--- config.mk ---
export PLATFORM = ihp-sg13g2
export DESIGN_NAME = key_event_sched
export DESIGN_NICKNAME = d
export VERILOG_FILES = /design/src/rtl/key_event_sched.sv
export SDC_FILE = /design/constraint.sdc
export NUM_CORES = 1
export LEC_CHECK = 0
export BUFFER_PORTS_ARGS = -buffer_cell sg13g2_buf_2
export CAP_MARGIN = 20
export CORE_MARGIN = 17
export CORE_UTILIZATION = 55
export DETAILED_ROUTE_END_ITERATION = 8
export PLACE_DENSITY = 0.82
export SYNTH_ARGS = -nofsm -noshare
export SYNTH_HDL_FRONTEND = slang
export SYNTH_SLANG_ARGS = --single-unit
--- constraint.sdc ---
create_clock -name Clk -period 1.5 [get_ports Clk]
set_input_delay 0.3 -clock Clk [delete_from_list [all_inputs] [get_ports Clk]]
set_output_delay 0.3 -clock Clk [all_outputs]
set_load 0.05 [all_outputs]
--- src/rtl/key_event_sched.sv ---
// -----------------------------------------------------------------------------
// key_event_sched
//   Front-panel key controller. Takes debounced key_flag/key_state pairs from
//   NUM_KEYS key filters and classifies every press as short or long. The
//   resulting per-key events are round-robin arbitrated into a small FIFO that
//   a single valid/ready consumer drains.
//
//   Optional feature (macro KEY_REPEAT_EN):
//     defined   - while a key stays held after its long event, another long
//                 event is posted every REPEAT_CNT cycles until release.
//     undefined - exactly one long event per hold; REPEAT_CNT is unused.
//
// Parameters
//   NUM_KEYS    number of key channels (>= 2)
//   LONG_CNT    hold cycles that qualify a long press
//   REPEAT_CNT  auto-repeat period in cycles (KEY_REPEAT_EN only)
//   FIFO_DEPTH  event FIFO entries, power of 2 (>= 2)
//   CNT_W       hold counter width, 2^CNT_W > max(LONG_CNT, REPEAT_CNT)
//
// Ports
//   Clk        in   system clock
//   Rst_n      in   asynchronous active-low reset
//   key_flag   in   one-cycle debounced edge pulse per key
//   key_state  in   debounced level per key: 0 = pressed, 1 = released
//   evt_valid  out  FIFO head holds an event
//   evt_ready  in   consumer accepts the head this cycle
//   evt_key    out  key index of the head event (0 when empty)
//   evt_long   out  1 = long/repeat event, 0 = short (0 when empty)
//   overflow   out  sticky: an event was dropped since reset
// -----------------------------------------------------------------------------
module key_event_sched #(
  parameter int NUM_KEYS   = 4,
  parameter int LONG_CNT   = 25000000,
  parameter int REPEAT_CNT = 10000000,
  parameter int FIFO_DEPTH = 4,
  parameter int CNT_W      = 25
) (
  input  logic                        Clk,
  input  logic                        Rst_n,
  input  logic [NUM_KEYS-1:0]         key_flag,
  input  logic [NUM_KEYS-1:0]         key_state,
  output logic                        evt_valid,
  input  logic                        evt_ready,
  output logic [$clog2(NUM_KEYS)-1:0] evt_key,
  output logic                        evt_long,
  output logic                        overflow
);

  localparam int KEY_W  = $clog2(NUM_KEYS);
  localparam int PTR_W  = $clog2(FIFO_DEPTH);
  localparam int FCNT_W = PTR_W + 1;

  localparam logic [CNT_W-1:0] LONG_LAST = CNT_W'(LONG_CNT - 1);
`ifdef KEY_REPEAT_EN
  localparam logic [CNT_W-1:0] REPEAT_LAST = CNT_W'(REPEAT_CNT - 1);
`endif

  // Reject configurations the counters or the FIFO pointers cannot represent.
  if (NUM_KEYS < 2 || FIFO_DEPTH < 2 || (FIFO_DEPTH & (FIFO_DEPTH - 1)) != 0 ||
      LONG_CNT < 1 || REPEAT_CNT < 1 ||
      ((CNT_W < 31) && (LONG_CNT >= (1 << CNT_W) || REPEAT_CNT >= (1 << CNT_W))))
  begin : g_bad_params
    $error("key_event_sched: illegal parameter combination");
  end

  typedef enum logic [1:0] {
    K_IDLE,
    K_HELD,
    K_LONGD
  } key_st_e;

  typedef struct packed {
    logic [KEY_W-1:0] key;
    logic             lng;
  } evt_t;

  // ---------------------------------------------------------------------------
  // Per-key state
  // ---------------------------------------------------------------------------
  key_st_e             key_st_q [NUM_KEYS];
  logic [CNT_W-1:0]    cnt_q    [NUM_KEYS];

  logic [NUM_KEYS-1:0] press, rel;
  logic [NUM_KEYS-1:0] hit_long, hit_rep;
  logic [NUM_KEYS-1:0] post, post_long;

  // Pending slot per key, overflow flag, arbiter pointer
  logic [NUM_KEYS-1:0] pend_q, pend_d;
  logic [NUM_KEYS-1:0] pend_long_q, pend_long_d;
  logic                overflow_q, overflow_d;
  logic [KEY_W-1:0]    rr_ptr_q, rr_ptr_d;

  // Arbiter
  logic [KEY_W-1:0]    scan_idx [NUM_KEYS];
  logic                gnt_valid;
  logic [KEY_W-1:0]    gnt_idx;

  // FIFO
  evt_t                mem_q [FIFO_DEPTH];
  logic [PTR_W-1:0]    wr_ptr_q, wr_ptr_d;
  logic [PTR_W-1:0]    rd_ptr_q, rd_ptr_d;
  logic [FCNT_W-1:0]   fifo_cnt_q, fifo_cnt_d;
  logic                push, pop;
  evt_t                head;

  // ---------------------------------------------------------------------------
  // Event detection: edges, thresholds and what each key posts this cycle
  // ---------------------------------------------------------------------------
  always_comb begin
    // NOTE: every combinational output is assigned a default before any
    // conditional logic, so no path can leave a value held (no latches).
    press     = key_flag & ~key_state;
    rel       = key_flag &  key_state;
    hit_long  = '0;
    hit_rep   = '0;
    post      = '0;
    post_long = '0;
    for (int i = 0; i < NUM_KEYS; i++) begin
      hit_long[i] = (key_st_q[i] == K_HELD) && (cnt_q[i] == LONG_LAST);
`ifdef KEY_REPEAT_EN
      hit_rep[i]  = (key_st_q[i] == K_LONGD) && (cnt_q[i] == REPEAT_LAST);
`endif
      // A release coinciding with the long threshold yields the long event only.
      post_long[i] = hit_long[i] | hit_rep[i];
      post[i]      = post_long[i] | ((key_st_q[i] == K_HELD) & rel[i]);
    end
  end

  // ---------------------------------------------------------------------------
  // Per-key press classifier FSMs
  // ---------------------------------------------------------------------------
  always_ff @(posedge Clk or negedge Rst_n) begin
    // NOTE: state registers use non-blocking assignments so every flop samples
    // the pre-edge values regardless of statement order.
    if (!Rst_n) begin
      for (int i = 0; i < NUM_KEYS; i++) begin
        key_st_q[i] <= K_IDLE;
        cnt_q[i]    <= '0;
      end
    end else begin
      for (int i = 0; i < NUM_KEYS; i++) begin
        unique case (key_st_q[i])
          K_IDLE: begin
            if (press[i]) begin
              key_st_q[i] <= K_HELD;
              cnt_q[i]    <= '0;
            end
          end
          K_HELD: begin
            if (hit_long[i]) begin
              key_st_q[i] <= rel[i] ? K_IDLE : K_LONGD;
              cnt_q[i]    <= '0;
            end else if (rel[i]) begin
              key_st_q[i] <= K_IDLE;
              cnt_q[i]    <= '0;
            end else begin
              cnt_q[i]    <= cnt_q[i] + CNT_W'(1);
            end
          end
          K_LONGD: begin
            if (rel[i]) begin
              key_st_q[i] <= K_IDLE;
              cnt_q[i]    <= '0;
            end
`ifdef KEY_REPEAT_EN
            else if (hit_rep[i]) begin
              cnt_q[i]    <= '0;
            end else begin
              cnt_q[i]    <= cnt_q[i] + CNT_W'(1);
            end
`endif
          end
          default: begin
            key_st_q[i] <= K_IDLE;
            cnt_q[i]    <= '0;
          end
        endcase
      end
    end
  end

  // ---------------------------------------------------------------------------
  // Round-robin arbiter: first pending key at or above rr_ptr, wrapping
  // ---------------------------------------------------------------------------
  always_comb begin
    for (int k = 0; k < NUM_KEYS; k++) begin
      scan_idx[k] = KEY_W'((int'(rr_ptr_q) + k) % NUM_KEYS);
    end
  end

  always_comb begin
    gnt_valid = 1'b0;
    gnt_idx   = '0;
    if (fifo_cnt_q < FCNT_W'(FIFO_DEPTH)) begin
      for (int k = 0; k < NUM_KEYS; k++) begin
        if (!gnt_valid && pend_q[scan_idx[k]]) begin
          gnt_valid = 1'b1;
          gnt_idx   = scan_idx[k];
        end
      end
    end
  end

  // ---------------------------------------------------------------------------
  // Pending slots and overflow. A key whose slot is still occupied at the time
  // it posts loses the new event, even if the slot drains in the same cycle.
  // ---------------------------------------------------------------------------
  always_comb begin
    pend_d      = pend_q;
    pend_long_d = pend_long_q;
    overflow_d  = overflow_q;
    rr_ptr_d    = rr_ptr_q;
    if (gnt_valid) begin
      pend_d[gnt_idx] = 1'b0;
      rr_ptr_d        = (gnt_idx == KEY_W'(NUM_KEYS - 1)) ? '0 : gnt_idx + KEY_W'(1);
    end
    for (int i = 0; i < NUM_KEYS; i++) begin
      if (post[i]) begin
        if (pend_q[i]) begin
          overflow_d = 1'b1;
        end else begin
          pend_d[i]      = 1'b1;
          pend_long_d[i] = post_long[i];
        end
      end
    end
  end

  // ---------------------------------------------------------------------------
  // FIFO control
  // ---------------------------------------------------------------------------
  assign push = gnt_valid;
  assign pop  = evt_valid & evt_ready;

  always_comb begin
    wr_ptr_d   = push ? wr_ptr_q + PTR_W'(1) : wr_ptr_q;
    rd_ptr_d   = pop  ? rd_ptr_q + PTR_W'(1) : rd_ptr_q;
    fifo_cnt_d = fifo_cnt_q;
    if (push && !pop) begin
      fifo_cnt_d = fifo_cnt_q + FCNT_W'(1);
    end else if (pop && !push) begin
      fifo_cnt_d = fifo_cnt_q - FCNT_W'(1);
    end
  end

  always_ff @(posedge Clk or negedge Rst_n) begin
    if (!Rst_n) begin
      pend_q      <= '0;
      pend_long_q <= '0;
      overflow_q  <= 1'b0;
      rr_ptr_q    <= '0;
      wr_ptr_q    <= '0;
      rd_ptr_q    <= '0;
      fifo_cnt_q  <= '0;
    end else begin
      pend_q      <= pend_d;
      pend_long_q <= pend_long_d;
      overflow_q  <= overflow_d;
      rr_ptr_q    <= rr_ptr_d;
      wr_ptr_q    <= wr_ptr_d;
      rd_ptr_q    <= rd_ptr_d;
      fifo_cnt_q  <= fifo_cnt_d;
    end
  end

  // NOTE: the storage array has no reset; its contents only matter once the
  // reset count says an entry is valid, and the outputs are gated by that.
  always_ff @(posedge Clk) begin
    if (push) begin
      mem_q[wr_ptr_q] <= '{key: gnt_idx, lng: pend_long_q[gnt_idx]};
    end
  end

  // ---------------------------------------------------------------------------
  // Outputs
  // ---------------------------------------------------------------------------
  assign head      = mem_q[rd_ptr_q];
  assign evt_valid = (fifo_cnt_q != '0);
  assign evt_key   = evt_valid ? head.key : '0;
  assign evt_long  = evt_valid ? head.lng : 1'b0;
  assign overflow  = overflow_q;

endmodule

Yosys cells after proc, flatten, opt, wreduce, memory -nomap -nowiden

Memory sizes are Yosys's and may differ from the RTL's.
Index checks and enable logic that the tools add are counted.

Output and inout port bits: 5
Register bits: 126
Memory bits (writable): 12
Memories kept: 1
Word-level logic and storage cells: 195

Memory list:

| memory | depth | bits a word | read ports | clocked after memory_dff | write ports | line | source |
|---|---|---|---|---|---|---|---|
| mem_q  | 4     | 3           | 1          | 0                        | 1           | 99   | `evt_t mem_q [FIFO_DEPTH];` |

Reductions and logical operators: 29
$add $sub $neg: 12
Bitwise operators: 18
Order comparisons: 7
Multiplexer cells: 89
Eq/ne operators: 21

Operator list:

| operator              | number |
|---|---|
| $mux 25               | 16 |
| $pmux 25 s3           | 4 |
| $add 25x1->25 const B | 4 |
| $eq 25x25->1 const B  | 4 |
| $mux 2                | 23 |
| $mux 1                | 33 |
| $pmux 2 s3            | 4 |
| $ne 2x2->1 const B    | 8 |
| $reduce_and 2->1      | 8 |
| $lt 2x3->1 const B    | 5 |
| $and 4x4->4           | 3 |
| $bmux 1 s2            | 5 |
| $eq 2x2->1 const B    | 5 |
| $logic_and 1x1->1     | 10 |
| $add 2x1->2 const B   | 4 |
| $eq 2x1->1 const B    | 4 |
| $logic_not 2->1       | 4 |
| $not 4->4             | 2 |
| $mux 3                | 2 |
| $and 1x1->1           | 5 |
| $logic_not 1->1       | 5 |
| $add 2x2->2 const B   | 2 |
| $mux 4                | 1 |
| $not 1->1             | 4 |
| other kinds (8)       | 11 |

Logic depth before layout (Yosys ltp)

Gate-level depths: netlist (run 1).

Depth after elaboration: 25
Gate-level depth with buffers: 9

Worst setup path after synthesis (run 1)

No wires, ideal clock.

Kind: register to register
From: reg cnt_q[26] (netlist name)
To: reg cnt_q[47] (netlist name)
Stages on the path, launching flop included: 10
Clock period less this slack: 1.326 ns
Arrival time: 1.200 ns
Slack: 0.174 ns
Path buffers: 4
Setup time: 0.126 ns
Path through: dfrbpq_1 buf_8 and4_2 buf_8 nand4_1 or4_1 buf_8 buf_8 nand4_1 nand3_1

Longest elaborated chain between the ends: 4
Elaborated cells between the ends (all ways): 6
Those cells by class: add/sub: 1; eq/ne: 1; mux: 3; reduce/logical: 1

Ends and longest elaborated chain:

| item                                          | line     | source |
|---|---|---|
| from (decl)                                   | 81       | `logic [CNT_W-1:0] cnt_q [NUM_KEYS];` |
| from (signal, indexed assignment)             | 157      | `cnt_q[i] <= cnt_q[i] + CNT_W'(1);` |
| $add 25x1->25 or $eq 25x25->1 (tied branches) | 157, 119 |  |
| $mux 25 or $logic_and 1x1->1 (tied branches)  | 153, 119 |  |
| $mux 25 (*)                                   | 150      | `if (hit_long[i]) begin` |
| $pmux 25 s3 (*)                               | 142      | `unique case (key_st_q[i])` |

Every way passes the cells marked *; elsewhere a longest branch is shown, timed or not.
A chain may end at the register's enable or synchronous reset.

Final worst setup path (run 1)

From: reg cnt_q[25] (netlist name)
To: reg cnt_q[44] (netlist name)

The elaborated chain is that of the path after synthesis.

==> results of run 1 <==
==> cell usage in the layout, fill, tap and decap left out, drive strengths merged, types with 10 or more instances in the layout <==
cell type	instances
nand2	64
nand3b	11
a221oi	10
nor2	84
and4	22
nor2b	19
and2	33
nand3	58
nand4	50
a21o	19
nand2b	13
a21oi	43
xor2	36
inv	47
nor4	17
a22oi	18
dfrbpq	138
nor3	20
o21ai	77
tiehi	12
buf	157
mux2	11
xnor2	20
==> state kept, by name (all words and copies together) (netlist names) <==
| signal | cells |
|---|---|
| pend_long_q | 4 |
| rd_ptr_q | 2 |
| mem_q | 12 |
| overflow | 1 |
| wr_ptr_q | 2 |
| cnt_q | 100 |
| pend_q | 4 |
| fifo_cnt_q | 3 |
| key_st_q | 8 |
| rr_ptr_q | 2 |
==> logic make-up after synthesis <==
| group | Yosys count | share of synthesized area [%] |
|---|---|---|
| mux | 14 | 2.15 |
| simple gates | 415 | 27.0 |
| compound gates | 167 | 11.5 |
| other cells | 1 | 0.0497 |
| xor+xnor | 56 | 5.57 |
| flops | 138 | 46.3 |
| buf+inv | 129 | 7.41 |
==> what timing repair did <==
| item | CTS | global route |
|---|---|---|
| setup buffers | 0 | 6 |
| hold endpoints to repair | 0 | 0 |
| gates resized for setup | 0 | 1 |
| hold buffers | 0 | 0 |
| setup endpoints to repair | 0 | 10 |
==> worst max path at each step <==
stage / from / end / depth (start not counted)
after global placement: cnt_q[26] / cnt_q[47] / 6
final: cnt_q[25] / cnt_q[44] / 6
after global routing: cnt_q[26] / cnt_q[44] / 6
after CTS: rd_ptr_q[0] / evt_long / 3
after detailed placement: cnt_q[26] / cnt_q[47] / 6
after floorplan: cnt_q[26] / cnt_q[47] / 9
==> worst max-delay path: stages, from the launching register on <==
cell      delay, ns
dfrbpq_1       0.24
and4_2         0.24
nand4_1        0.20
or4_1          0.29
buf_1          0.16
nand4_1        0.08
o21ai_1        0.07
==> layout make-up <==
class / instances / area [µm²]
clock inverter: 10 / 54.4
sequential: 138 / 6760
timing repair buffer: 108 / 869
inverter: 37 / 201
multi-input combinational: 652 / 6750
tie: 12 / 87.1
clock buffer: 49 / 1500
fill: 1231 / 9530
==> metal layers <==
layer   wire [µm]  track usage [%]  share of wire [%]  up-vias
Metal2      12300             21.1                 54     3053
Metal4        830           0.0684                3.6        4
Metal5         41                0               0.18        -
Metal1          -                -                  -     3471
Metal3       9820             12.5                 43      178
==> stage by stage <==
stage | instance area (µm²) | setup WS (ns) | instances | total power [mW]
after floorplan | 14700 | 0.174 | 931 | 7.32
after global placement | 14600 | 0.135 | 941 | 7.63
after detailed placement | 14600 | 0.0981 | 941 | 7.70
after CTS | 16200 | 0.00440 | 1000 | 12.2
after global routing | 16200 | 0.000727 | 1006 | 12.7
final | 16200 | 0.0829 | 1006 | 12.2
==> power by group <==
part,internal [mW],switching [mW],total (mW)
registers,5.69,0.353,6.05
logic,0.715,0.949,1.66
clock network,3.18,1.34,4.51
==> flow_metrics.tcl, run 1 <==
set metrics [dict create \
    outcome "finished, violations left" \
    violations "fanout limit" \
    start_util_pct 56.7 \
    vias 6706 \
    drive_above_1_share_pct 9.15 \
    power_density_mw_per_mm2 753 \
    min_to "key_st_q[2]" \
    global_route.overflow_total 0 \
    hold_path_depth 3 \
    nets 1009 \
    yosysMostFrequentCell "dfrbpq_1" \
    synth_cell_area_mm2 0.0146 \
    power.leakage_nw 705 \
    core-area_mm2 0.0258 \
    fin_setup_tns_ns 0 \
    design.die.area_mm2 0.0388 \
    commonest_register_cell_after_synthesis "dfrbpq_1" \
    floorplan.io_pins 16 \
    drc_errors 0 \
    netlist_top_cells_area "dfrbpq_1, o21ai_1, nor2_1" \
    holdCritPathClass "input port to flip-flop" \
    residual_antenna_violating_net_count_after_detailed_routing 0 \
    worst_clock_skew_ns 0.00797 \
    vdd_drop_max_mv 12.7 \
    dr.first_iter.drc_count 344 \
    root_buffer "buf_8" \
    yosysWarnings 1 \
    worst-r2r-setup-slack_ns 0.08 \
    insertedDiodeCount 0 \
    worst-setup-path-type "flip-flop to flip-flop" \
    drtPass1Iterations 5 \
    setup_viol 0 \
    synth-seq-cells 138 \
    r2r-end "cnt_q[44]" \
    post_synth_num_cell_types 37 \
    grt_antenna_before_repair 0 \
    timing_hold_violations_final 0 \
    cells_after_synthesis 920 \
    yosysSeqAreaShare_pct 46.3 \
    cts.sinks 138 \
    postLayoutCoreUtil_pct 63.0 \
    grt_pass1_wl_um 38700 \
    die_x_um 197 \
    via_per_inst 6.67 \
    synth_largest_type_area_fraction_pct 46.3 \
    area_delta_synth_final_pct 11.2 \
    die-height_um 197 \
    clk_path_buf_depth 3 \
    wire_per_inst_um 22.9 \
    layout_worst_path_cycle_share_pct 94.5 \
    worst_skew_pair.late_latency_ns 0.37 \
    timing.fmax_ghz 0.706 \
    hold_path_startpoint "key_flag[2]" \
    cts_tree "done" \
    cts_inserted_buffers 49 \
    rsz0062_at_grt "false" \
    r2r_worst_path_depth 6 \
    place.port_buffers 15 \
    drv_fanout 1 \
    total_number_of_placement_rows 42 \
    via_count_of_the_first_global_routing_pass 6630 \
    final_number_of_max_transition_violations 0 \
    finalCriticalPeriod_ns 1.42 \
    synth.avg_cell_area_um2 15.9 \
    dp_hpwl_um 16500 \
    timing.max_cap.violations 0 \
    slew_headroom_pct 85.8 \
    gp_congestion 0.448 \
    timing.critical_path.required_ns 1.74 \
    yosys-top-cells-count "dfrbpq_1, nor2_1, o21ai_1" \
    h-tree-depth 5 \
    critical_register_to_register_path_startpoint "cnt_q[25]" \
    wl_um 23000 \
    clk_transition_reported_paths_ns 0.03 \
    cp_max_fo 8 \
    grt_max_degree 17 \
    worstSetupEndpointType "flip-flop" \
    hold_slack_ns 0.140 \
    critPathLaunchType "flip-flop" \
    floorplan.tapcells 0 \
    post-synth-top-area-cell "dfrbpq_1" \
    worst_margin_pin_slew_ns 0.357 \
    grtUsageTotal_pct 8.18 \
    crit_arrival_ns 1.66 \
]
Note: power is estimated with default switching activity, not from simulation.
==> run 2, diff against run 1 <==
--- a/config.mk
+++ b/config.mk
@@ -5,12 +5,14 @@
 export SDC_FILE = /design/constraint.sdc
 export NUM_CORES = 1
 export LEC_CHECK = 0
-export BUFFER_PORTS_ARGS = -buffer_cell sg13g2_buf_2
+export BUFFER_PORTS_ARGS = -buffer_cell sg13g2_buf_4
 export CAP_MARGIN = 20
 export CORE_MARGIN = 17
 export CORE_UTILIZATION = 55
 export DETAILED_ROUTE_END_ITERATION = 8
+export HOLD_SLACK_MARGIN = 0.1
 export PLACE_DENSITY = 0.82
+export SKIP_CTS_REPAIR_TIMING = 1
 export SYNTH_ARGS = -nofsm -noshare
 export SYNTH_HDL_FRONTEND = slang
 export SYNTH_SLANG_ARGS = --single-unit
==> flow_metrics.tcl, run 2 (synthesis results as in run 1) <==
set metrics [dict create \
    outcome "finished, violations left" \
    violations "fanout limit" \
    vias 6780 \
    cts_tree "done" \
    worst-setup-path-type "flip-flop to flip-flop" \
    registers.top_by_ff_count "cnt_q" \
    timing.critical_path.required_ns 1.74 \
    filler_cell_count 1251 \
    via_count_of_the_first_global_routing_pass 6619 \
    residual_antenna_violating_net_count_after_detailed_routing 0 \
    gp_congestion 0.448 \
    design.die.area_mm2 0.0388 \
    power.leakage_nw 694 \
    drive_above_1_share_pct 9.25 \
    finish.instance_area_mm2 0.0163 \
    worstSetupEndpointType "flip-flop" \
    dr.first_iter.drc_count 448 \
    cts_inserted_buffers 49 \
    die_x_um 197 \
    vdd_drop_max_mv 19.9 \
    grt_max_degree 17 \
    drv_fanout 1 \
    clk_path_buf_depth 3 \
    via_per_inst 6.75 \
    cp_max_fo 8 \
    wl_um 23700 \
    grtUsageTotal_pct 8.29 \
    timing.fmax_ghz 0.697 \
    largest_register_ff_count 100 \
    dp_hpwl_um 16700 \
    die-height_um 197 \
    cts.sinks 138 \
    insertedDiodeCount 0 \
    worst_margin_pin_slew_ns 0.331 \
    floorplan.io_pins 16 \
    most_used_cells_in_the_layout_excluding_fill_and_tap_cells "dfrbpq_1, nor2_1, o21ai_1, buf_1, nand2_1" \
    root_buffer "buf_8" \
    postLayoutCoreUtil_pct 63.3 \
    floorplan.tapcells 0 \
    layout_worst_path_cycle_share_pct 95.7 \
    h-tree-depth 5 \
    grt_antenna_before_repair 0 \
    p_total_mw 12.3 \
    finalCriticalPeriod_ns 1.44 \
    final_number_of_max_transition_violations 0 \
    drc_errors 0 \
    timing_hold_violations_final 0 \
    area_delta_synth_final_pct 11.7 \
    layout_commonest_cell "dfrbpq_1" \
    worst_clock_skew_ns 0.0127 \
    global_route.overflow_total 0 \
    critPathLaunchType "flip-flop" \
    crit_arrival_ns 1.68 \
    start_util_pct 56.7 \
    holdCritPathClass "input port to flip-flop" \
    total_number_of_placement_rows 42 \
    drtPass1Iterations 5 \
    layout_top_registers "cnt_q: 100 flops, mem_q: 12 flops, key_st_q: 8 flops" \
    power_density_mw_per_mm2 751 \
    slew_headroom_pct 86.8 \
    worst_skew_pair.late_latency_ns 0.38 \
    nets 1008 \
    clk_transition_reported_paths_ns 0.03 \
    core-area_mm2 0.0258 \
    placement.cell_area_mm2 0.0147 \
    setup_viol 0 \
    place.port_buffers 15 \
    grt_pass1_wl_um 39500 \
    wire_per_inst_um 23.6 \
    timing.max_cap.violations 0 \
]
## run 2: metrics by stage
stage	cells	setup TNS [ns]	setup slack, ns	hold WS [ns]
5_1_grt	1005	-0.0257	-0.0257	0.111
6_report	1005	0	0.0649	0.137
3_5_place_dp	941	0	0.0684	0.292
2_1_floorplan	931	0	0.174	0.269
3_3_place_gp	941	0	0.147	0.289
4_1_cts	1000	0	0.0254	0.115
## run 2: worst max-delay path: stages (launching register included)
cell      delay [ns]
dfrbpq_1        0.25
nand4_1         0.19
buf_1           0.15
nor4_2          0.26
buf_1           0.13
nand3_1         0.10
nand3b_1        0.13
a22oi_1         0.09
## run 2: power breakdown
part / switching [mW] / internal, mW
Combinational: 0.943 / 0.752
Sequential: 0.337 / 5.69
Clock: 1.35 / 3.18
Total: 2.63 / 9.62
## run 2: worst paths after layout
check / cells past startpoint / start / slack, ns / end
worst max-delay path: 7 / cnt_q[25] / 0.06 / cnt_q[38]
worst min-delay path: 3 / evt_ready / 0.14 / rd_ptr_q[1]
worst max register to register: 7 / cnt_q[25] / 0.06 / cnt_q[38]
worst min register to register: 2 / pend_long_q[2] / 0.30 / pend_long_q[2]
max in group asynchronous: 3 / Rst_n / 0.83 / cnt_q[95]
min in group asynchronous: 2 / Rst_n / 0.26 / cnt_q[19]
## run 2: metal layers
metal	wire [µm]	global-route usage, %	vias to the layer above
Metal3	10300	13.0	162
Metal1	-	-	3473
Metal5	35	0	-
Metal4	754	0	4
Metal2	12600	21.0	3141
## run 2: layout make-up
cell class	instances	area [µm²]	share of cell area (%)
clock inverter	10	54.4	0.334
tie	12	87.1	0.534
inverter	37	201	1.23
timing repair buffer	107	943	5.78
clock buffer	49	1500	9.22
multi-input combinational	652	6760	41.4
sequential	138	6760	41.5
==> run 3, diff against run 2 <==
--- a/config.mk
+++ b/config.mk
@@ -11,6 +11,7 @@
 export CORE_UTILIZATION = 55
 export DETAILED_ROUTE_END_ITERATION = 8
 export HOLD_SLACK_MARGIN = 0.1
+export MAX_ROUTING_LAYER = Metal4
 export PLACE_DENSITY = 0.82
 export SKIP_CTS_REPAIR_TIMING = 1
 export SYNTH_ARGS = -nofsm -noshare
==> flow_metrics.tcl, run 3 (synthesis results as in run 1) <==
set metrics [dict create \
    outcome "finished, violations left" \
    violations "fanout limit" \
    cp_common_cell "buf_1" \
    hold_path_startpoint "evt_ready" \
    filler_cell_count 1251 \
    power_density_mw_per_mm2 751 \
    critPathSlowestCell "dfrbpq_1" \
    nets 1008 \
    largest_register_ff_count 100 \
    drv_fanout 1 \
    place_ws_ns 0.0684 \
    vdd_drop_max_mv 19.8 \
    timing.max_cap.violations 0 \
    crit_arrival_ns 1.68 \
    via_count_of_the_first_global_routing_pass 6667 \
    timing.fmax_ghz 0.696 \
    floorplan.tapcells 0 \
    post-place-cells 941 \
    worstSetupEndpointType "flip-flop" \
    die-height_um 197 \
    r2r-end "cnt_q[38]" \
    holdCritPathClass "input port to flip-flop" \
    stage_delay_of_the_slowest_cell_on_the_critical_path_ns 0.25 \
    global_route.overflow_total 0 \
    place.port_buffers 15 \
    cts_tree "done" \
    slew_headroom_pct 86.6 \
    grt_max_degree 17 \
    setup_viol 0 \
    final_number_of_max_transition_violations 0 \
    registers.top_by_ff_count "cnt_q" \
    grt_antenna_before_repair 0 \
    floorplan.io_pins 16 \
    insertedDiodeCount 0 \
    drtPass1Iterations 5 \
    h-tree-depth 5 \
    r2r_worst_path_depth 7 \
    min_to "rd_ptr_q[1]" \
    placement.cell_area_mm2 0.0147 \
    power.leakage_nw 694 \
    critical_register_to_register_path_startpoint "cnt_q[25]" \
    design.die.area_mm2 0.0388 \
    residual_antenna_violating_net_count_after_detailed_routing 0 \
    finalCriticalPeriod_ns 1.44 \
    p_total_mw 12.2 \
    core-area_mm2 0.0258 \
    clk_path_buf_depth 3 \
    worst_clock_skew_ns 0.0124 \
    dp_hpwl_um 16700 \
    layout_commonest_cell "dfrbpq_1" \
    worst-r2r-setup-slack_ns 0.06 \
    timing_hold_violations_final 0 \
    finish.instance_area_mm2 0.0163 \
    via_per_inst 6.75 \
    wire_per_inst_um 23.6 \
    total_number_of_placement_rows 42 \
    drc_errors 0 \
    timing.critical_path.required_ns 1.74 \
    grt_pass1_wl_um 39600 \
    layout_worst_path_cycle_share_pct 95.8 \
    drive_above_1_share_pct 9.15 \
    worst_margin_pin_slew_ns 0.336 \
    die_x_um 197 \
    layout_top_registers "cnt_q: 100 flops, mem_q: 12 flops, key_st_q: 8 flops" \
    wl_um 23700 \
    cp_max_fo 8 \
    finalNonFillerCells 1005 \
    worst_skew_pair.late_latency_ns 0.38 \
    cell_chain_of_the_critical_path "nand4_1, buf_1, nor4_2, buf_1, nand3_1, nand3b_1, a22oi_1" \
    cts_inserted_buffers 49 \
    root_buffer "buf_8" \
    dr.first_iter.drc_count 409 \
    critPathBufInv 2 \
    grtUsageTotal_pct 11.5 \
    start_util_pct 56.7 \
    gp_congestion 0.550 \
    worst-setup-path-type "flip-flop to flip-flop" \
    critPathLaunchType "flip-flop" \
    clk_transition_reported_paths_ns 0.03 \
    most_used_cells_in_the_layout_excluding_fill_and_tap_cells "dfrbpq_1, nor2_1, buf_1" \
    cp_top_family "simple AND/OR/NAND/NOR gates" \
    timing.final.ws_setup_ns 0.0627 \
    vias 6779 \
    cts.sinks 138 \
    area_delta_synth_final_pct 11.7 \
    hold_path_depth 3 \
]
[run 3: cell count changes in the layout (fill, tap and decap cells not counted)]
cell,previous run,this run
buf_2,11,10
buf_1,77,78
[run 3: how the worst max path moves through the flow]
stage	startpoint	endpoint	slack, ns	cells past startpoint
2_1_floorplan	cnt_q[26]	cnt_q[47]	0.17	9
3_3_place_gp	cnt_q[26]	cnt_q[39]	0.15	6
3_5_place_dp	cnt_q[26]	cnt_q[39]	0.07	6
4_1_cts	cnt_q[25]	cnt_q[36]	0.03	6
5_1_grt	cnt_q[25]	cnt_q[38]	-0.03	7
6_report	cnt_q[25]	cnt_q[38]	0.06	7
[run 3: report_power, final]
group | switching (mW) | internal (mW)
Combinational | 0.939 | 0.752
Clock | 1.35 | 3.18
Sequential | 0.336 | 5.69
[run 3: metrics by stage]
step | utilization [%] | hold WS [ns] | TNS (ns)
after floorplan | - | 0.269 | 0
after global placement | 57.0 | 0.289 | 0
after detailed placement | 57.0 | 0.292 | 0
after CTS | 63.1 | 0.115 | 0
after global routing | 63.3 | 0.111 | -0.0303
final | 63.3 | 0.136 | 0
[run 3: layer usage]
layer	up-vias	wire length [µm]	track usage, %	share of wire, %
Metal1	3471	-	-	-
Metal3	170	10300	12.9	44
Metal4	0	772	0.137	3.3
Metal2	3138	12600	21.0	53
Metal5	-	0	-	0
[run 3: cell type report]
class / count / area [µm²] / share of cell area, %
clock inverter: 10 / 54.4 / 0.334
clock buffer: 49 / 1500 / 9.22
sequential: 138 / 6760 / 41.5
inverter: 37 / 201 / 1.23
tie: 12 / 87.1 / 0.534
multi-input combinational: 652 / 6760 / 41.4
timing repair buffer: 107 / 942 / 5.77
[run 3: worst min-delay path, cell delays in order]
cell	delay (ns)
buf_4	0.07
nand3_1	0.05
xnor2_1	0.06
